Note: the PDK is modified. The flow below ran on ASAP7 with modified .lib files, in which the cells' delays, pin capacitances and power were randomly rescaled. The results are therefore not those of the original ASAP7. The other PDK files (.lef, .gds, wire RC) are unchanged.

**src/rtl/text_render_pkg.sv**
```systemverilog
// ============================================================================
//  Module : text_render_pkg
//  Shared constants for the character-mode tile renderer.
//  Macro  : TEXT_RENDER_ATTR_EN widens text RAM words to carry fg/bg colour.
//  Rev    : 1.0  initial release
// ============================================================================
`default_nettype none

package text_render_pkg;

  localparam int TILE_W      = 8;
  localparam int FONT_ADDR_W = 11;
  localparam int CHAR_W      = 8;
  localparam int COLOR_W     = 4;

  // Attribute byte sits above the character code; fg in its low nibble.
  localparam int ATTR_LSB    = 8;
  localparam int ATTR_W      = 8;
  localparam int ATTR_FG_OFS = 0;
  localparam int ATTR_BG_OFS = 4;

`ifdef TEXT_RENDER_ATTR_EN
  localparam int TEXT_W = CHAR_W + ATTR_W;
`else
  localparam int TEXT_W = CHAR_W;
`endif

  localparam logic [2:0] PH_ADDR  = 3'd1;
  localparam logic [2:0] PH_LATCH = 3'd3;
  localparam logic [2:0] PH_LOAD  = 3'd7;

endpackage

`default_nettype wire

```
**src/rtl/tile_fetch.sv**
```systemverilog
// ============================================================================
//  Module : tile_fetch
//  Next-tile address generation, text RAM / glyph ROM fetch and pending latch.
//  Macro  : TEXT_RENDER_ATTR_EN adds the pending attribute latch.
//  Rev    : 1.0  initial release
// ============================================================================
`default_nettype none

module tile_fetch
  import text_render_pkg::*;
#(
  parameter int COLS    = 32,
  parameter int ROWS    = 30,
  parameter int H_TOTAL = 320,
  parameter int V_TOTAL = 262,
  parameter int ADDR_W  = 10
) (
  input  logic                   clk,
  input  logic                   reset,
  input  logic [9:0]             hpos,
  input  logic [9:0]             vpos,
  output logic [ADDR_W-1:0]      text_addr,
  input  logic [TEXT_W-1:0]      text_data,
  output logic [FONT_ADDR_W-1:0] font_addr,
  input  logic [7:0]             font_data,
`ifdef TEXT_RENDER_ATTR_EN
  output logic [ATTR_W-1:0]      pending_attr,
`endif
  output logic [7:0]             pending
);

  localparam logic [6:0] c_cols   = 7'(COLS);
  localparam logic [6:0] c_rows   = 7'(ROWS);
  localparam logic [9:0] c_h_wrap = 10'(H_TOTAL - TILE_W);
  localparam logic [9:0] c_v_last = 10'(V_TOTAL - 1);

  logic [2:0]        w_phase;
  logic              w_wrap;
  logic [6:0]        w_ncol;
  logic [9:0]        w_nline;
  logic [6:0]        w_nrow;
  logic              w_blank;
  logic [ADDR_W-1:0] w_addr;

  logic [ADDR_W-1:0] r_text_addr;
  logic [2:0]        r_fetch_y;
  logic              r_blank;
  logic              r_primed;
  logic [7:0]        r_pending;

  assign w_phase = hpos[2:0];
  assign w_wrap  = (hpos >= c_h_wrap);
  assign w_ncol  = w_wrap ? 7'd0 : (hpos[9:3] + 7'd1);
  assign w_nline = !w_wrap ? vpos : ((vpos >= c_v_last) ? 10'd0 : (vpos + 10'd1));
  assign w_nrow  = w_nline[9:3];
  assign w_blank = (w_ncol >= c_cols) || (w_nrow >= c_rows);
  assign w_addr  = ADDR_W'(w_nrow) * ADDR_W'(COLS) + ADDR_W'(w_ncol);

  // r_primed keeps the tile already in flight at reset release blank, even
  // though the cleared blank flag would otherwise let RAM word 0 through.
  always_ff @(posedge clk or posedge reset) begin
    if (reset) begin
      r_text_addr <= '0;
      r_fetch_y   <= '0;
      r_blank     <= 1'b0;
      r_primed    <= 1'b0;
      r_pending   <= '0;
    end else begin
      if (w_phase == PH_ADDR) begin
        r_fetch_y <= w_nline[2:0];
        r_blank   <= w_blank;
        r_primed  <= 1'b1;
        if (!w_blank) r_text_addr <= w_addr;
      end
      if (w_phase == PH_LATCH)
        r_pending <= (r_blank || !r_primed) ? 8'h00 : font_data;
    end
  end

`ifdef TEXT_RENDER_ATTR_EN
  logic [ATTR_W-1:0] r_pending_attr;

  always_ff @(posedge clk or posedge reset) begin
    if (reset)
      r_pending_attr <= '0;
    else if (w_phase == PH_LATCH)
      r_pending_attr <= (r_blank || !r_primed) ? '0 : text_data[ATTR_LSB +: ATTR_W];
  end

  assign pending_attr = r_pending_attr;
`endif

  assign text_addr = r_text_addr;
  assign font_addr = {text_data[CHAR_W-1:0], r_fetch_y};
  assign pending   = r_pending;

endmodule

`default_nettype wire

```
**src/rtl/text_tile_renderer.sv**
```systemverilog
// ============================================================================
//  Module : text_tile_renderer
//  8x8 glyph text renderer: prefetches the next tile, shifts pixels to rgb.
//  Macro  : TEXT_RENDER_ATTR_EN enables per-character fg/bg attributes.
//  Rev    : 1.0  initial release
// ============================================================================
`default_nettype none

module text_tile_renderer
  import text_render_pkg::*;
#(
  parameter int           COLS     = 32,
  parameter int           ROWS     = 30,
  parameter int           H_TOTAL  = 320,
  parameter int           V_TOTAL  = 262,
  parameter int           ADDR_W   = 10,
  parameter logic [3:0]   FG_COLOR = 4'hF,
  parameter logic [3:0]   BG_COLOR = 4'h0
) (
  input  logic                   clk,
  input  logic                   reset,
  input  logic [9:0]             hpos,
  input  logic [9:0]             vpos,
  input  logic                   display_on,
  output logic [ADDR_W-1:0]      text_addr,
  input  logic [TEXT_W-1:0]      text_data,
  output logic [FONT_ADDR_W-1:0] font_addr,
  input  logic [7:0]             font_data,
  output logic [COLOR_W-1:0]     rgb
);

  logic [TILE_W-1:0]  w_pending;
  logic [TILE_W-1:0]  r_shreg;
  logic [COLOR_W-1:0] w_fg;
  logic [COLOR_W-1:0] w_bg;

`ifdef TEXT_RENDER_ATTR_EN
  logic [ATTR_W-1:0]  w_pending_attr;
  logic [ATTR_W-1:0]  r_attr;
`endif

  tile_fetch #(
    .COLS    (COLS),
    .ROWS    (ROWS),
    .H_TOTAL (H_TOTAL),
    .V_TOTAL (V_TOTAL),
    .ADDR_W  (ADDR_W)
  ) u_tile_fetch (
    .clk          (clk),
    .reset        (reset),
    .hpos         (hpos),
    .vpos         (vpos),
    .text_addr    (text_addr),
    .text_data    (text_data),
    .font_addr    (font_addr),
    .font_data    (font_data),
`ifdef TEXT_RENDER_ATTR_EN
    .pending_attr (w_pending_attr),
`endif
    .pending      (w_pending)
  );

  // The load on the last phase makes the glyph MSB visible exactly at phase 0.
  always_ff @(posedge clk or posedge reset) begin
    if (reset)
      r_shreg <= '0;
    else if (hpos[2:0] == PH_LOAD)
      r_shreg <= w_pending;
    else
      r_shreg <= r_shreg << 1;
  end

`ifdef TEXT_RENDER_ATTR_EN
  always_ff @(posedge clk or posedge reset) begin
    if (reset)
      r_attr <= '0;
    else if (hpos[2:0] == PH_LOAD)
      r_attr <= w_pending_attr;
  end

  assign w_fg = r_attr[ATTR_FG_OFS +: COLOR_W];
  assign w_bg = r_attr[ATTR_BG_OFS +: COLOR_W];
`else
  assign w_fg = FG_COLOR;
  assign w_bg = BG_COLOR;
`endif

  assign rgb = display_on ? (r_shreg[TILE_W-1] ? w_fg : w_bg) : 4'h0;

endmodule

`default_nettype wire

```
**config.mk**
```make
export PLATFORM = asap7
export DESIGN_NAME = text_tile_renderer
export DESIGN_NICKNAME = d
export VERILOG_FILES = /design/src/rtl/text_render_pkg.sv /design/src/rtl/tile_fetch.sv /design/src/rtl/text_tile_renderer.sv
export SDC_FILE = /design/constraint.sdc
export NUM_CORES = 1
export LEC_CHECK = 0
export BC_NLDM_LIB_FILES = /design/modified/asap7sc7p5t_AO_RVT_FF_nldm_211120.lib /design/modified/asap7sc7p5t_INVBUF_RVT_FF_nldm_220122.lib /design/modified/asap7sc7p5t_OA_RVT_FF_nldm_211120.lib /design/modified/asap7sc7p5t_SIMPLE_RVT_FF_nldm_211120.lib /design/modified/asap7sc7p5t_SEQ_RVT_FF_nldm_220123.lib
export BUFFER_PORTS_ARGS = -buffer_cell BUFx4_ASAP7_75t_R
export CAP_MARGIN = 0
export CORE_UTILIZATION = 35
export CORNER = BC
export CTS_BUF_LIST = BUFx4_ASAP7_75t_R
export CTS_CLUSTER_DIAMETER = 20
export CTS_CLUSTER_SIZE = 30
export DETAILED_ROUTE_END_ITERATION = 10
export GPL_TIMING_DRIVEN = 1
export PLACE_DENSITY_LB_ADDON = 0.25
export SYNTH_ARGS = -nofsm -noshare
export SYNTH_HDL_FRONTEND = slang
export SYNTH_HIERARCHICAL = 1
export SYNTH_MINIMUM_KEEP_SIZE = 0
export SYNTH_SLANG_ARGS = --single-unit
export TNS_END_PERCENT = 100
```
**constraint.sdc**
```tcl
# times in ps, capacitances in fF
create_clock -name clk -period 195 [get_ports clk]
set_input_delay 19.5 -clock clk [delete_from_list [all_inputs] [get_ports clk]]
set_output_delay 19.5 -clock clk [all_outputs]
set_load 0.5 [all_outputs]
```
**asap7_excerpts/config.mk**
```make
# Some lines of asap7/config.mk
# A value set with ?= is a default, which the design's own settings replace.
export DONT_USE_CELLS          = *x1p*_ASAP7* *xp*_ASAP7*
export DONT_USE_CELLS          += SDF* ICG*
export PLACE_DENSITY ?= 0.60
export MIN_ROUTING_LAYER       ?= M2
export MIN_CLK_ROUTING_LAYER   ?= M4
export MAX_ROUTING_LAYER       ?= M7
```
**asap7_excerpts/tech.lef**
```lef
# Some lines of asap7/lef/asap7_tech_1x_201209.lef
LAYER M1
  TYPE ROUTING ;
  DIRECTION VERTICAL ;
  PITCH 0.036 ;
  WIDTH 0.018 ;
END M1
LAYER M2
  TYPE ROUTING ;
  DIRECTION HORIZONTAL ;
  WIDTH 0.018 ;
  PITCH 0.045 0.036 ;
END M2
LAYER M3
  TYPE ROUTING ;
  DIRECTION VERTICAL ;
  PITCH 0.036 ;
  WIDTH 0.018 ;
END M3
LAYER M4
  TYPE ROUTING ;
  DIRECTION HORIZONTAL ;
  PITCH 0.048 ;
  WIDTH 0.024 ;
END M4
LAYER M5
  TYPE ROUTING ;
  DIRECTION VERTICAL ;
  PITCH 0.048 ;
  WIDTH 0.024 ;
END M5
LAYER M6
  TYPE ROUTING ;
  DIRECTION HORIZONTAL ;
  PITCH 0.064 ;
  WIDTH 0.032 ;
END M6
LAYER M7
  TYPE ROUTING ;
  DIRECTION VERTICAL ;
  PITCH 0.064 ;
  WIDTH 0.032 ;
  TYPE ROUTING ;
  DIRECTION VERTICAL ;
END M7
# Some lines of asap7/lef/asap7sc7p5t_28_R_1x_220121a.lef
SITE asap7sc7p5t
  CLASS CORE ;
  SIZE 0.054 BY 0.270 ;
END asap7sc7p5t
```
**asap7_excerpts/setRC.tcl**
```tcl
# Some lines of asap7/setRC.tcl
# Resistance in kohm and capacitance in fF, per um of wire. Final timing uses extracted values instead.
set_layer_rc -layer M2 -resistance 4.62311E-02 -capacitance 1.84542E-01
set_layer_rc -layer M3 -resistance 3.63251E-02 -capacitance 1.53955E-01
set_layer_rc -layer M4 -resistance 2.03083E-02 -capacitance 1.89434E-01
set_layer_rc -layer M5 -resistance 1.93005E-02 -capacitance 1.71593E-01
set_layer_rc -layer M6 -resistance 1.18619E-02 -capacitance 1.76146E-01
set_layer_rc -layer M7 -resistance 1.25311E-02 -capacitance 1.47030E-01
set_wire_rc -signal -resistance 3.23151E-02 -capacitance 1.73323E-01
set_wire_rc -clock -resistance 5.13971E-02 -capacitance 1.44549E-01
```
**asap7_excerpts/modified/cells.lib**
```liberty
/* modified .lib: these are not the original PDK's values */
/* An excerpt, not the whole library; the values are the modified ones that the flow read. It holds,
   for a selection of cell families, the type with the most total area after synthesis of run 1.
   Some cells of the worst setup path after layout of run 1 are included. Some of that path's arcs
   have their delay table, with only the index points near the path's slews and loads. Of an arc's
   conditions, only those that set its delay on the path are kept. The other tables are samples, cut
   to their first index points. All files have the units and conditions of the first. Everything
   else is left out. */
/* /design/modified/asap7sc7p5t_AO_RVT_FF_nldm_211120.lib (modified) */
library (asap7sc7p5t_AO_RVT_FF_nldm_211120) {
  delay_model : table_lookup;
  capacitive_load_unit (1,ff);
  leakage_power_unit : "1pW";
  time_unit : "1ps";
  voltage_unit : "1V";
  nom_voltage : 0.77;
  lu_table_template (delay_template_7x7_x1) {
    variable_1 : input_net_transition;
    variable_2 : total_output_net_capacitance;
  }
  cell (AO21x1_ASAP7_75t_R) {
    area : 0.08748;
    leakage_power () {
      value : 114.001;
    }
    pin (Y) {
      direction : output;
      function : "(A1 * A2) + (B)";
      timing () {
        related_pin : "B";
        timing_sense : positive_unate;
        timing_type : combinational;
        when : "(!A1 * A2)";
        cell_fall (delay_template_7x7_x1) {
          index_1 ("10, 20, 40");
          index_2 ("0.72, 1.44");
          values ( \
            "12.5585, 14.2626", \
            "14.1877, 15.9086", \
            "16.7033, 18.4901" \
          );
        }
      }
    }
    pin (A1) {
      direction : input;
      capacitance : 0.76261;
    }
    pin (A2) {
      direction : input;
      capacitance : 0.780033;
    }
    pin (B) {
      direction : input;
      capacitance : 0.780389;
    }
  }
}
/* /design/modified/asap7sc7p5t_INVBUF_RVT_FF_nldm_220122.lib (modified) */
library (asap7sc7p5t_INVBUF_RVT_FF_nldm_211120) {
  lu_table_template (delay_template_7x7_x1) {
    variable_1 : input_net_transition;
    variable_2 : total_output_net_capacitance;
  }
  power_lut_template (power_template_7x7_x1) {
    variable_1 : input_transition_time;
    variable_2 : total_output_net_capacitance;
  }
  cell (BUFx2_ASAP7_75t_R) {
    area : 0.0729;
    leakage_power () {
      value : 116.551;
    }
    pin (Y) {
      direction : output;
      function : "A";
    }
    pin (A) {
      direction : input;
      capacitance : 0.54819;
    }
  }
  cell (BUFx6f_ASAP7_75t_R) {
    area : 0.1458;
    pin (Y) {
      direction : output;
      function : "A";
      timing () {
        related_pin : "A";
        timing_sense : positive_unate;
        timing_type : combinational;
        cell_rise (delay_template_7x7_x1) {
          index_1 ("5, 10, 20");
          index_2 ("23.04, 46.08");
          values ( \
            "11.6661, 17.4193", \
            "12.5127, 18.2465", \
            "13.9427, 19.6882" \
          );
        }
      }
    }
    pin (A) {
      direction : input;
      capacitance : 1.2665;
    }
  }
  cell (INVx1_ASAP7_75t_R) {
    area : 0.04374;
    leakage_power () {
      value : 51.2074;
    }
    pin (Y) {
      direction : output;
      function : "!A";
      timing () {
        related_pin : "A";
        timing_sense : negative_unate;
        timing_type : combinational;
        cell_rise (delay_template_7x7_x1) {
          index_1 ("5, 10");
          index_2 ("0.72, 1.44");
          values ( \
            "4.73622, 6.5371", \
            "6.08402, 8.07062" \
          );
        }
      }
      internal_power () {
        related_pin : "A";
        rise_power (power_template_7x7_x1) {
          index_1 ("5, 10");
          index_2 ("0.72, 1.44");
          values ( \
            "0.160797, 0.165606", \
            "0.15482, 0.157715" \
          );
        }
      }
    }
    pin (A) {
      direction : input;
      capacitance : 0.888831;
    }
  }
}
/* /design/modified/asap7sc7p5t_OA_RVT_FF_nldm_211120.lib (modified) */
library (asap7sc7p5t_OA_RVT_FF_nldm_211120) {
  lu_table_template (delay_template_7x7_x1) {
    variable_1 : input_net_transition;
    variable_2 : total_output_net_capacitance;
  }
  cell (OA211x2_ASAP7_75t_R) {
    area : 0.11664;
    pin (Y) {
      direction : output;
      function : "(A1 * B * C) + (A2 * B * C)";
      timing () {
        related_pin : "B";
        timing_sense : positive_unate;
        timing_type : combinational;
        when : "(A1 * !A2 * C)";
        cell_rise (delay_template_7x7_x1) {
          index_1 ("20, 40");
          index_2 ("1.44, 2.88");
          values ( \
            "20.363, 22.8915", \
            "23.3028, 25.8529" \
          );
        }
      }
    }
    pin (A1) {
      direction : input;
      capacitance : 0.497873;
    }
    pin (A2) {
      direction : input;
      capacitance : 0.524785;
    }
    pin (B) {
      direction : input;
      capacitance : 0.402056;
    }
    pin (C) {
      direction : input;
      capacitance : 0.41148;
    }
  }
  cell (OA21x2_ASAP7_75t_R) {
    area : 0.10206;
    leakage_power () {
      value : 300.718;
    }
    pin (Y) {
      direction : output;
      function : "(A1 * B) + (A2 * B)";
    }
    pin (A1) {
      direction : input;
      capacitance : 0.568888;
    }
    pin (A2) {
      direction : input;
      capacitance : 0.596611;
    }
    pin (B) {
      direction : input;
      capacitance : 0.585415;
    }
  }
}
/* /design/modified/asap7sc7p5t_SIMPLE_RVT_FF_nldm_211120.lib (modified) */
library (asap7sc7p5t_SIMPLE_RVT_FF_nldm_250407) {
  lu_table_template (delay_template_7x7) {
    variable_1 : input_net_transition;
    variable_2 : total_output_net_capacitance;
  }
  power_lut_template (power_template_7x7) {
    variable_1 : input_transition_time;
    variable_2 : total_output_net_capacitance;
  }
  cell (AND3x1_ASAP7_75t_R) {
    area : 0.08748;
    cell_leakage_power : 110.265;
    leakage_power () {
      value : 110.265;
    }
    pin (Y) {
      direction : output;
      function : "(A * B * C)";
      timing () {
        related_pin : "A";
        timing_sense : positive_unate;
        timing_type : combinational;
        cell_rise (delay_template_7x7) {
          index_1 ("5, 10");
          index_2 ("0.72, 1.44, 2.88");
          values ( \
            "9.4603, 10.9978, 13.6233", \
            "10.2145, 11.7435, 14.3648" \
          );
        }
      }
    }
    pin (A) {
      direction : input;
      capacitance : 0.574923;
    }
    pin (B) {
      direction : input;
      capacitance : 0.538953;
    }
    pin (C) {
      direction : input;
      capacitance : 0.567967;
    }
  }
  cell (NAND2x1_ASAP7_75t_R) {
    area : 0.08748;
    cell_leakage_power : 203.734;
    leakage_power () {
      value : 203.734;
    }
    pin (Y) {
      direction : output;
      function : "(!A) + (!B)";
    }
    pin (A) {
      direction : input;
      capacitance : 1.43504;
    }
    pin (B) {
      direction : input;
      capacitance : 1.43713;
    }
  }
  cell (NAND3x2_ASAP7_75t_R) {
    area : 0.2916;
    pin (Y) {
      direction : output;
      function : "(!A) + (!B) + (!C)";
      timing () {
        related_pin : "A";
        timing_sense : negative_unate;
        timing_type : combinational;
        cell_rise (delay_template_7x7) {
          index_1 ("10, 20, 40");
          index_2 ("5.76, 11.52");
          values ( \
            "11.906, 18.1085", \
            "14.4775, 20.691", \
            "18.9437, 25.9997" \
          );
        }
      }
    }
    pin (A) {
      direction : input;
      capacitance : 3.84516;
    }
    pin (B) {
      direction : input;
      capacitance : 3.75185;
    }
    pin (C) {
      direction : input;
      capacitance : 3.48101;
    }
  }
  cell (NOR3x1_ASAP7_75t_R) {
    area : 0.16038;
    cell_leakage_power : 63.0327;
    leakage_power () {
      value : 63.0327;
    }
    pin (Y) {
      direction : output;
      function : "(!A * !B * !C)";
      timing () {
        related_pin : "C";
        timing_sense : negative_unate;
        timing_type : combinational;
        cell_fall (delay_template_7x7) {
          index_1 ("10, 20");
          index_2 ("0.72, 1.44, 2.88");
          values ( \
            "11.3935, 13.3533, 17.0868", \
            "14.471, 16.5746, 20.3626" \
          );
        }
      }
    }
    pin (A) {
      direction : input;
      capacitance : 1.8658;
    }
    pin (B) {
      direction : input;
      capacitance : 1.81544;
    }
    pin (C) {
      direction : input;
      capacitance : 1.76436;
    }
  }
  cell (OR3x1_ASAP7_75t_R) {
    area : 0.08748;
    cell_leakage_power : 112.122;
    leakage_power () {
      value : 112.122;
    }
    pin (Y) {
      direction : output;
      function : "(A) + (B) + (C)";
    }
    pin (A) {
      direction : input;
      capacitance : 0.719065;
    }
    pin (B) {
      direction : input;
      capacitance : 0.674506;
    }
    pin (C) {
      direction : input;
      capacitance : 0.710895;
    }
  }
  cell (OR4x1_ASAP7_75t_R) {
    area : 0.10206;
    pin (Y) {
      direction : output;
      function : "(A) + (B) + (C) + (D)";
      timing () {
        related_pin : "C";
        timing_sense : positive_unate;
        timing_type : combinational;
        cell_fall (delay_template_7x7) {
          index_1 ("5, 10");
          index_2 ("0.72, 1.44, 2.88");
          values ( \
            "15.5068, 17.2939, 20.2106", \
            "16.0607, 17.8396, 20.7596" \
          );
        }
      }
    }
    pin (A) {
      direction : input;
      capacitance : 0.722623;
    }
    pin (B) {
      direction : input;
      capacitance : 0.67501;
    }
    pin (C) {
      direction : input;
      capacitance : 0.673567;
    }
    pin (D) {
      direction : input;
      capacitance : 0.693487;
    }
  }
  cell (TIEHIx1_ASAP7_75t_R) {
    area : 0.04374;
    cell_leakage_power : 2.47346;
    leakage_power () {
      value : 2.47346;
    }
    pin (H) {
      direction : output;
      function : "1";
    }
  }
  cell (XNOR2x2_ASAP7_75t_R) {
    area : 0.16038;
    cell_leakage_power : 313.361;
    leakage_power () {
      value : 313.361;
    }
    pin (Y) {
      direction : output;
      function : "(A * B) + (!A * !B)";
      timing () {
        related_pin : "A";
        timing_sense : non_unate;
        timing_type : combinational;
        cell_rise (delay_template_7x7) {
          index_1 ("5, 10, 20");
          index_2 ("1.44, 2.88");
          values ( \
            "19.2838, 21.3925", \
            "20.3584, 22.4721", \
            "22.239, 24.35" \
          );
        }
      }
      internal_power () {
        related_pin : "B";
        rise_power (power_template_7x7) {
          index_1 ("5, 10");
          index_2 ("1.44, 2.88, 5.76");
          values ( \
            "1.35814, 1.37957, 1.39776", \
            "1.34516, 1.36531, 1.38461" \
          );
        }
      }
    }
    pin (A) {
      direction : input;
      capacitance : 0.963194;
    }
    pin (B) {
      direction : input;
      capacitance : 0.902763;
    }
  }
}
/* /design/modified/asap7sc7p5t_SEQ_RVT_FF_nldm_220123.lib (modified) */
library (asap7sc7p5t_SEQ_RVT_FF_nldm_220123) {
  lu_table_template (delay_template_7x7) {
    variable_1 : input_net_transition;
    variable_2 : total_output_net_capacitance;
  }
  power_lut_template (passive_power_template_7x1) {
    variable_1 : input_transition_time;
  }
  cell (DFFASRHQNx1_ASAP7_75t_R) {
    area : 0.37908;
    leakage_power () {
      value : 408.036;
    }
    pin (QN) {
      direction : output;
      function : "IQN";
      timing () {
        related_pin : "CLK";
        timing_sense : non_unate;
        timing_type : rising_edge;
        cell_rise (delay_template_7x7) {
          index_1 ("5, 10");
          index_2 ("0.72, 1.44, 2.88");
          values ( \
            "27.3385, 29.9521, 34.266", \
            "28.4597, 31.0807, 35.3967" \
          );
        }
      }
    }
    pin (CLK) {
      direction : input;
      capacitance : 0.598751;
      internal_power () {
        when : "(!D * !RESETN * !SETN * !QN)";
        rise_power (passive_power_template_7x1) {
          index_1 ("5, 10, 20");
          values ( \
            "0.5352, 0.527456, 0.519955" \
          );
        }
      }
    }
    pin (D) {
      direction : input;
      capacitance : 0.741881;
    }
    pin (RESETN) {
      direction : input;
      capacitance : 0.955462;
    }
    pin (SETN) {
      direction : input;
      capacitance : 1.38571;
    }
    ff (IQN,IQNN) {
      clear : "!SETN";
      clocked_on : "CLK";
      next_state : "!D";
      preset : "!RESETN";
    }
  }
}
```
(results with the modified .lib)
# The excerpt's cells in the synthesized netlist of run 1
# synth_cells_by_type
lib_cell	n	area_um2
DFFASRHQNx1	31	11.751
INVx1	37	1.618
XNOR2x2	10	1.604
AND3x1	16	1.400
AO21x1	16	1.400
NOR3x1	7	1.123
BUFx2	15	1.094
OA21x2	9	0.919
NAND2x1	7	0.612
OR3x1	5	0.437
BUFx6f	2	0.292
NAND3x2	1	0.292
OA211x2	2	0.233
OR4x1	1	0.102
TIEHIx1	2	0.087
other types (18)	54	6.474
total	215	29.437

# Slew, load and delay along the final worst setup path of run 1
# With extracted wires. A load is pins plus wire; the timer also models wire resistance, so a delay can differ from the table's value at that load.
# layout_launch
path_type	input port to flip-flop
input_arrival_ps	19.5
# layout_arcs
lib_cell	pins	edges	wire_delay_in_ps	input_slew_ps	output_load_fF	arc_delay_ps
BUFx4	A to Y	fall to fall	0.0	0.1	6.72	11.2
OR4x1	C to Y	fall to fall	0.4	8.2	0.83	16.1
OR4x2	D to Y	fall to fall	0.1	6.4	4.53	23.5
NAND3x2	A to Y	fall to rise	0.2	13.2	7.30	14.0
OA211x2	B to Y	rise to rise	1.1	26.9	1.21	20.9
AO211x2	A2 to Y	rise to rise	0.1	8.4	1.29	16.1
BUFx6f	A to Y	rise to rise	0.0	7.0	26.90	11.8
NOR3x1	C to Y	rise to fall	2.8	20.0	0.89	15.0
AO21x1	B to Y	fall to fall	0.0	15.8	0.89	13.9
# layout_path_end
t_arrival_ps	166.8
required_ps	212.9
slack_ps	46.0

(results with the modified .lib)
==> run_results.csv, run 1 <==
group,metric,value,unit
grt,grt_pass1_wl,886,microns
detailed_routing,vias,1932,
clocking,postCtsHoldBufs,0,
cells_and_area,final_cell_mix,"BUFx4 (53), INVx1 (37), DFFASRHQNx1 (31), TIEHIx1 (31)",
yosys,synth.cell_area,29.4,sq um
job,drv_cap,0,
detailed_routing,drc,0,
floorplan,dieArea,125,sq um
placement,dp_slack,25.5,ps
worst_setup_path,setup.worst_path.end_class,"flop",
clocking,cts_tree,"done",
detailed_routing,wire_per_inst,1.48,microns
yosys,syn_area_per_cell,0.137,sq um
floorplan,rows,33,
worst_setup_path,cp.required,213,ps
cells_and_area,stdcell_count,348,
power,seqPwrFrac,45.6,%
grt,grt_overflow,0,
cells_and_area,diodes,0,
cells_and_area,final_nets,321,
sta,max_clock_freq,6710,MHz
clocking,h-tree-depth,2,
worst_setup_path,critPathMaxFanout,21,
sta,slew_headroom,76.8,%
sta,holdWs,9.50,ps
cells_and_area,layout_commonest_cell,"BUFx4",
yosys,netlist_instances,215,
worst_setup_path,crit_type,"primary input to flop",
power,p_int,0.664,mW
placement,place.detailed.hpwl,418,microns
yosys,ys_seq_elements,31,
clocking,clkTransAtPathRegs,9,ps
cells_and_area,layout-drive-gt1-share,36.5,%
detailed_routing,drtIter0Drc,26,
floorplan,core,81.3,sq um
floorplan,die_h,11.2,microns
clocking,cts_setup_buffers,0,
placement,post-place-cells,341,
detailed_routing,totalWireLength,516,microns
power,clockPowerShare,22.8,%
sta,rsz0062_at_grt,"false",
sta,setup_viol,0,
placement,gp_congestion,0.488,
yosys,ys_types,33,
worst_setup_path,start_kind,"primary input",
sta,tightest_slew,74.1,ps
power,peakVddDrop,4590,uV
sta,tns,0,ps
detailed_routing,antenna_left,0,
clocking,cts_root_buf,"BUFx4",
clocking,ctsResizeCount,0,
sta,finClkSkew,1.42,ps
clocking,numCtsBuffers,5,
power,p_leak,32.8,nW
yosys,yosysWarnings,33,
detailed_routing,avgViaCountPerCell,5.55,
power,p_sw_share,24.5,%
hold_path,hold_path.class,"primary input to async pin",
sta,finalWorstSetupSlack,46.0,ps
power,p_comb_share,31.6,%
sta,period_share,76.4,%
placement,place.port_buffers,47,
floorplan,ios,64,
grt,grt_start_max_net_pins,24,
detailed_routing,first_pass_iters,3,
floorplan,die_x,11.2,microns
floorplan,start_util,36.2,%
clocking,clk_latency,22,ps
cells_and_area,areaGrowthSynthToFinish,24.1,%
sta,finalHoldViolations,0,
power,p_per_area,24100,nW/um^2
sta,period_minus_slack,149,ps
worst_setup_path,crit_arrival,167,ps
yosys,yosysSeqAreaShare,39.9,%
clocking,cts.path.max_buffers,2,
power,power.switching,0.215,mW
status,status,"complete, no violations",
grt,track_usage,5.47,%
grt,grt_pass1_vias,1937,
sta,drv_slew,0,
clocking,cts_sinks,31,
-- critical path: stages --
cell     delay (ps)
BUFx4            11
OR4x1            16
OR4x2            24
NAND3x2          14
OA211x2          21
AO211x2          16
BUFx6f           12
NOR3x1           15
AO21x1           14
-- per-layer routing --
layer	GRT usage [%]	vias to the layer above	wire length, microns
M7	0	-	0
M1	-	787	-
M2	11.4	1021	194
M6	0.155	0	0
M5	2.19	6	28
M4	2.47	35	44
M3	10.7	83	248
-- cells in the mapped netlist --
cell,count,share of area (%)
NOR2x2,1,0.50
AND4x1,1,0.35
NAND3x1,2,1.1
NOR3x1,7,3.8
BUFx6f,2,0.99
NAND2x1,7,2.1
XOR2x2,3,1.6
BUFx12f,2,1.8
AO211x2,2,1.6
OAI21x1,2,0.79
DFFASRHQNx1,31,40
INVx1,37,5.5
AOI21x1,5,2.0
AND3x1,16,4.8
OA21x2,9,3.1
AND5x1,3,1.2
OR2x2,2,0.59
XNOR2x2,10,5.4
OR3x1,5,1.5
OA211x2,2,0.79
AO21x2,5,1.7
TIEHIx1,2,0.30
NAND3x2,1,0.99
AO21x1,16,4.8
NOR2x1,12,3.6
OR4x1,1,0.35
BUFx3,1,0.30
BUFx2,15,3.7
AND2x2,8,2.4
OR4x2,1,0.40
OA31x2,1,0.74
AO32x1,2,0.79
AOI211x1,1,0.59
-- state kept, by name, summed over array words and instances (netlist names) --
signal and flops:
u_tile_fetch/text_addr 10, u_tile_fetch/r_fetch_y 3, u_tile_fetch/r_primed 1, u_tile_fetch/pending 8, u_tile_fetch/r_blank 1, r_shreg 8
-- final cells by class --
class                      count  area [sq um]
fill                         455          44.8
sequential                    31          11.8
multi-input combinational    125          14.0
clock buffer                   6         0.612
tap                           66          1.92
tie                           31          1.36
clock inverter                 1        0.0729
inverter                      37          1.62
timing repair buffer          51          5.21
-- per-stage QoR --
step                power, mW  utilization [%]  area, sq um
detailed placement      0.686             44.1         35.8
global route            0.902             44.9         36.5
floorplan               0.589                -         30.7
CTS                     0.884             44.9         36.5
finish                  0.879             44.9         36.5
global placement        0.685             44.1         35.8
-- logic make-up after synthesis --
kind of cell              Yosys count  share of synthesized area [%]
AOI/OAI and AO/OA                  45                           16.9
xor gates and xnor gates           13                           7.08
buffers and inverters              57                           12.3
DFF                                31                           39.9
other                               2                          0.297
and+or+nand+nor                    67                           23.5
-- path summary, 6_finish.rpt --
kind / from / to / depth (start not counted) / slack, ps
setup / recovery: vpos[4] / u_tile_fetch/text_addr[0] / 9 / 46
hold / removal: reset / u_tile_fetch/pending[3] / 3 / 10
setup reg to reg: u_tile_fetch/r_blank / u_tile_fetch/pending[6] / 4 / 101
hold reg to reg: u_tile_fetch/r_primed / u_tile_fetch/r_primed / 1 / 30
max in group asynchronous: reset / u_tile_fetch/text_addr[7] / 3 / 171
min in group clk: font_data[4] / u_tile_fetch/pending[4] / 3 / 13
-- power by group through the flow --
stage	Clock, mW	Combinational [mW]	Sequential [mW]
4_1_cts	0.202	0.280	0.401
3_5_place_dp	0	0.280	0.406
3_3_place_gp	0	0.279	0.406
6_report	0.200	0.278	0.400
5_1_grt	0.210	0.290	0.402
2_1_floorplan	0	0.186	0.403
No activity file was read; power rests on OpenSTA's default activity.
==> run 2, diff against run 1 <==
clock period = 140 ps   (was 195 ps; I/O delays follow)
(results with the modified .lib)
==> run 2 against run 1 <==
  * Non-clock buffer count grew 30
  * Hold slack worse by 3.8 ps
  * Critical path type unchanged
  * Largest power group unchanged
  * Core utilization grew 4.4 points
  * Total power increased by 46%
  * Final area grew 9.8%
  * Sequential cell count did not move
  * Combinational power is 55% higher
  * Die area stayed put
  * Sequential power up 39%
  * Cell count up 8.9%
  * Via count increased by 7.7%
  * Critical path depth grew 1
  * Critical endpoint is now u_tile_fetch/text_addr[9]
==> run_results.csv, run 2 (synthesis gave the netlist of run 1 again) <==
group,metric,value,unit
grt,grt_start_max_net_pins,16,
floorplan,die_x,11.2,microns
worst_setup_path,cp.required,152,ps
detailed_routing,m2Wirelength,188,microns
floorplan,ios,64,
detailed_routing,wl_m3,248,microns
worst_setup_path,start_kind,"primary input",
detailed_routing,antenna_left,0,
sta,finalWorstSetupSlack,6.58,ps
detailed_routing,totalWireLength,512,microns
cells_and_area,diodes,0,
cells_and_area,final_nets,351,
cells_and_area,fillCellCount,423,
status,status,"complete, no violations",
detailed_routing,drtIter0Drc,32,
clocking,cts_sinks,31,
sta,period_share,95.3,%
floorplan,dieArea,125,sq um
cells_and_area,areaGrowthSynthToFinish,36.3,%
sta,tightest_slew,76.3,ps
cells_and_area,seq_area,11.8,sq um
clocking,h-tree-depth,2,
power,p_leak,36.9,nW
clocking,cts_tree,"done",
hold_path,hold_path.class,"primary input to async pin",
grt,grt_overflow,0,
job,drv_cap,0,
placement,gp_congestion,0.508,
grt,track_usage,5.43,%
detailed_routing,first_pass_iters,2,
detailed_routing,avgViaCountPerCell,5.49,
clocking,cts_root_buf,"BUFx4",
clocking,ctsResizeCount,0,
sta,holdWs,5.72,ps
grt,grt_pass1_vias,2050,
placement,place.detailed.hpwl,437,microns
worst_setup_path,crit_type,"primary input to flop",
detailed_routing,wire_per_inst,1.35,microns
worst_setup_path,critPathMaxFanout,7,
cells_and_area,multiInputGateArea,14.8,sq um
placement,dp_slack,-15.9,ps
clocking,cts.path.max_buffers,2,
sta,drv_slew,0,
clocking,clkTransAtPathRegs,10,ps
clocking,cts_setup_buffers,0,
floorplan,die_h,11.2,microns
sta,setup_viol,0,
power,peakVddDrop,8490,uV
floorplan,start_util,36.2,%
sta,max_clock_freq,7500,MHz
cells_and_area,largest_reg_flops,10,
power,p_per_area,32000,nW/um^2
cells_and_area,layout_commonest_cell,"BUFx4",
sta,finClkSkew,0.898,ps
clocking,numCtsBuffers,5,
floorplan,rows,33,
floorplan,core,81.3,sq um
sta,slew_headroom,76.2,%
sta,finalHoldViolations,0,
cells_and_area,layout-drive-gt1-share,44.7,%
detailed_routing,wl_m4,50,microns
sta,period_minus_slack,133,ps
worst_setup_path,setup.worst_path.end_class,"flop",
clocking,postCtsHoldBufs,0,
detailed_routing,vias,2080,
grt,grt_pass1_wl,880,microns
cells_and_area,final_cell_mix,"BUFx4 (53), INVx1 (37), BUFx3 (32), DFFASRHQNx1 (31), TIEHIx1 (31)",
worst_setup_path,crit_arrival,145,ps
detailed_routing,drc,0,
clocking,clk_latency,22,ps
placement,place.port_buffers,47,
sta,rsz0062_at_grt,"false",
==> run 2: cell type report <==
type                            count  share of cell area, %
Tie cell                           31                   3.38
Multi-Input combinational cell    125                   36.9
Clock buffer                        6                   1.53
Tap cell                           66                   4.80
Clock inverter                      2                  0.364
Timing Repair Buffer               81                   19.7
Sequential cell                    31                   29.3
Inverter                           37                   4.03
==> run 2: per-stage QoR <==
step	power (mW)	instances	instance area [sq um]	util, %	TNS (ps)
2_1_floorplan	0.832	244	31.8	-	-88.2
3_3_place_gp	0.997	371	39.4	48.4	-142
3_5_place_dp	0.999	371	39.4	48.4	-161
4_1_cts	1.29	379	40.1	49.3	0
5_1_grt	1.31	379	40.1	49.3	0
6_report	1.28	379	40.1	49.3	0
==> run 2: final timing paths <==
kind / start / endpoint / slack, ps / depth (start not counted)
max in group asynchronous: reset / u_tile_fetch/text_addr[3] / 95 / 3
min: reset / r_shreg[2] / 6 / 2
min in group clk: font_data[1] / u_tile_fetch/pending[1] / 6 / 3
min reg2reg: u_tile_fetch/r_fetch_y[1] / u_tile_fetch/r_fetch_y[1] / 30 / 1
max reg2reg: u_tile_fetch/r_primed / u_tile_fetch/pending[6] / 44 / 3
max: hpos[6] / u_tile_fetch/text_addr[9] / 7 / 10
==> run 2: critical path: stages <==
cell and delay, ps:
BUFx4 9, NOR3x1 16, BUFx3 9, AOI211x1 9
BUFx3 10, XNOR2x2 20, AND5x2 17, AND2x2 8
XNOR2x2 17, OA21x2 13
==> run 2: power by group <==
part,leakage (nW),internal [mW],switching [mW]
clock network,0.766,0.158,0.136
registers,7.29,0.523,0.0335
logic,28.9,0.278,0.154
==> run 2: routing by layer <==
metal | vias up | track usage [%]
M1 | 844 | -
M2 | 1094 | 11.4
M3 | 106 | 10.7
M4 | 32 | 2.24
M5 | 4 | 2.16
M6 | 0 | 0.104
M7 | - | 0
==> run 3, diff against run 2 <==
CELL_PAD_IN_SITES_DETAIL_PLACEMENT = 1   (was unset)
CELL_PAD_IN_SITES_GLOBAL_PLACEMENT = 2   (was unset)
CTS_BUF_LIST = BUFx2_ASAP7_75t_R BUFx4_ASAP7_75t_R BUFx8_ASAP7_75t_R   (was BUFx4_ASAP7_75t_R)
PLACE_DENSITY_LB_ADDON = 0.1   (was 0.25)
(results with the modified .lib)
==> run 3 against run 2 <==
  * Critical path depth stayed put
  * Sequential share of layout area is 0.29 points higher
  * Final area is 0.98% lower
  * Hold slack improved by 2.0 ps
  * Critical endpoint is now u_tile_fetch/text_addr[1]
==> run_results.csv, run 3 (synthesis gave the netlist of run 1 again) <==
group,metric,value,unit
status,status,"complete, no violations",
sta,tightest_slew,52.2,ps
placement,place.detailed.hpwl,467,microns
cells_and_area,layout-drive-gt1-share,44.2,%
detailed_routing,first_pass_iters,2,
cells_and_area,layout_commonest_cell,"BUFx4",
placement,place.port_buffers,47,
cells_and_area,multiInputGateArea,14.9,sq um
clocking,clk_latency,19,ps
sta,rsz0062_at_grt,"false",
grt,grt_start_max_net_pins,24,
clocking,cts.path.max_buffers,2,
floorplan,ios,64,
job,drv_cap,0,
worst_setup_path,critPathMaxFanout,8,
floorplan,die_h,11.2,microns
sta,max_clock_freq,7380,MHz
sta,finalHoldViolations,0,
cells_and_area,largest_reg_flops,10,
placement,place_area,39.1,sq um
cells_and_area,fillCellCount,565,
detailed_routing,m2Wirelength,207,microns
detailed_routing,antenna_left,0,
clocking,cts_sinks,31,
floorplan,start_util,36.2,%
clocking,h-tree-depth,2,
sta,finClkSkew,1.41,ps
grt,grt_pass1_vias,2165,
floorplan,core,81.3,sq um
sta,setup_viol,0,
worst_setup_path,setup.worst_path.end_class,"flop",
detailed_routing,totalWireLength,546,microns
sta,period_minus_slack,135,ps
power,power,1.19,mW
clocking,cts_root_buf,"BUFx2",
cells_and_area,diodes,0,
grt,track_usage,5.78,%
clocking,cts_setup_buffers,0,
detailed_routing,wl_m4,31,microns
clocking,cts_tree,"done",
placement,gp_congestion,0.498,
clocking,numCtsBuffers,5,
detailed_routing,vias,2024,
worst_setup_path,start_kind,"primary input",
detailed_routing,drtIter0Drc,33,
cells_and_area,areaGrowthSynthToFinish,34.9,%
floorplan,rows,33,
sta,slew_headroom,83.7,%
worst_setup_path,crit_type,"primary input to flop",
grt,grt_pass1_wl,945,microns
hold_path,hold_path.class,"primary input to async pin",
clocking,clkTransAtPathRegs,12,ps
power,peakVddDrop,5760,uV
worst_setup_path,cp.required,156,ps
cells_and_area,fin_area,39.7,sq um
cells_and_area,final_cell_mix,"BUFx4 (47), INVx1 (37), DFFASRHQNx1 (31), TIEHIx1 (31), BUFx3 (27)",
cells_and_area,seq_area,11.8,sq um
cells_and_area,final_nets,348,
floorplan,dieArea,125,sq um
power,p_leak,36.3,nW
detailed_routing,drc,0,
worst_setup_path,crit_arrival,151,ps
detailed_routing,wl_m3,279,microns
sta,drv_slew,0,
detailed_routing,avgViaCountPerCell,5.41,
sta,period_share,96.8,%
floorplan,die_x,11.2,microns
detailed_routing,wire_per_inst,1.46,microns
grt,grt_overflow,0,
power,p_per_area,30100,nW/um^2
run 3: cell types whose count changed in the layout (fill, tap and decap cells not counted), sizes merged:
cell and delta:
BUF -3, INV -2
run 3: stage by stage:
stage | TNS, ps | utilization [%] | instances | setup WS, ps | hold slack (ps)
global route | 0 | 48.8 | 374 | 0.376 | 8.05
detailed placement | -175 | 48.1 | 368 | -18.3 | 28.0
CTS | 0 | 48.7 | 374 | 1.83 | 8.19
finish | 0 | 48.8 | 374 | 4.55 | 7.69
global placement | -160 | 48.1 | 368 | -15.9 | 28.0
floorplan | -88.2 | - | 244 | -9.38 | 16.4
run 3: final timing paths:
| check | cells after the start | slack, ps | endpoint | startpoint |
|---|---|---|---|---|
| min reg2reg | 1 | 30 | u_tile_fetch/r_fetch_y[1] | u_tile_fetch/r_fetch_y[1] |
| min | 2 | 8 | r_shreg[7] | reset |
| max | 10 | 5 | u_tile_fetch/text_addr[1] | vpos[7] |
| max in group asynchronous | 3 | 119 | u_tile_fetch/r_blank | reset |
| min in group clk | 3 | 9 | u_tile_fetch/pending[1] | font_data[1] |
| max reg2reg | 3 | 44 | u_tile_fetch/pending[7] | u_tile_fetch/r_primed |
run 3: what timing repair did:
item                                    4_1_cts  5_1_grt
endpoints found under the setup margin        0        4
hold buffers                                  0        0
gates resized for setup                       0        3
run 3: where the power goes:
group          internal (mW)  switching [mW]
sequential             0.522          0.0335
combinational          0.275           0.154
clock                 0.0966           0.113
total                  0.893           0.301
run 3: worst max-delay path: stages:
cell     delay, ps
BUFx4            9
OR4x1           16
OR4x2           23
NAND3x2          8
BUFx4f          10
OA21x2          15
AO211x2         16
BUFx6f          11
NOR3x2          11
AO21x2          15
run 3: per-layer routing:
metal	share of wire (%)	vias to the layer above	global-route usage [%]
M1	-	835	-
M2	38	1073	11.5
M3	51	77	12.4
M4	5.7	35	1.72
M5	4.9	4	2.36
M6	0	0	0.155
M7	0	-	0
run 3: layout make-up:
cell class	count	area share, %
Timing Repair Buffer	78	19.5
Sequential cell	31	29.6
Tie cell	31	3.41
Tap cell	66	4.85
Clock buffer	6	1.17
Inverter	37	4.07
Multi-Input combinational cell	125	37.4
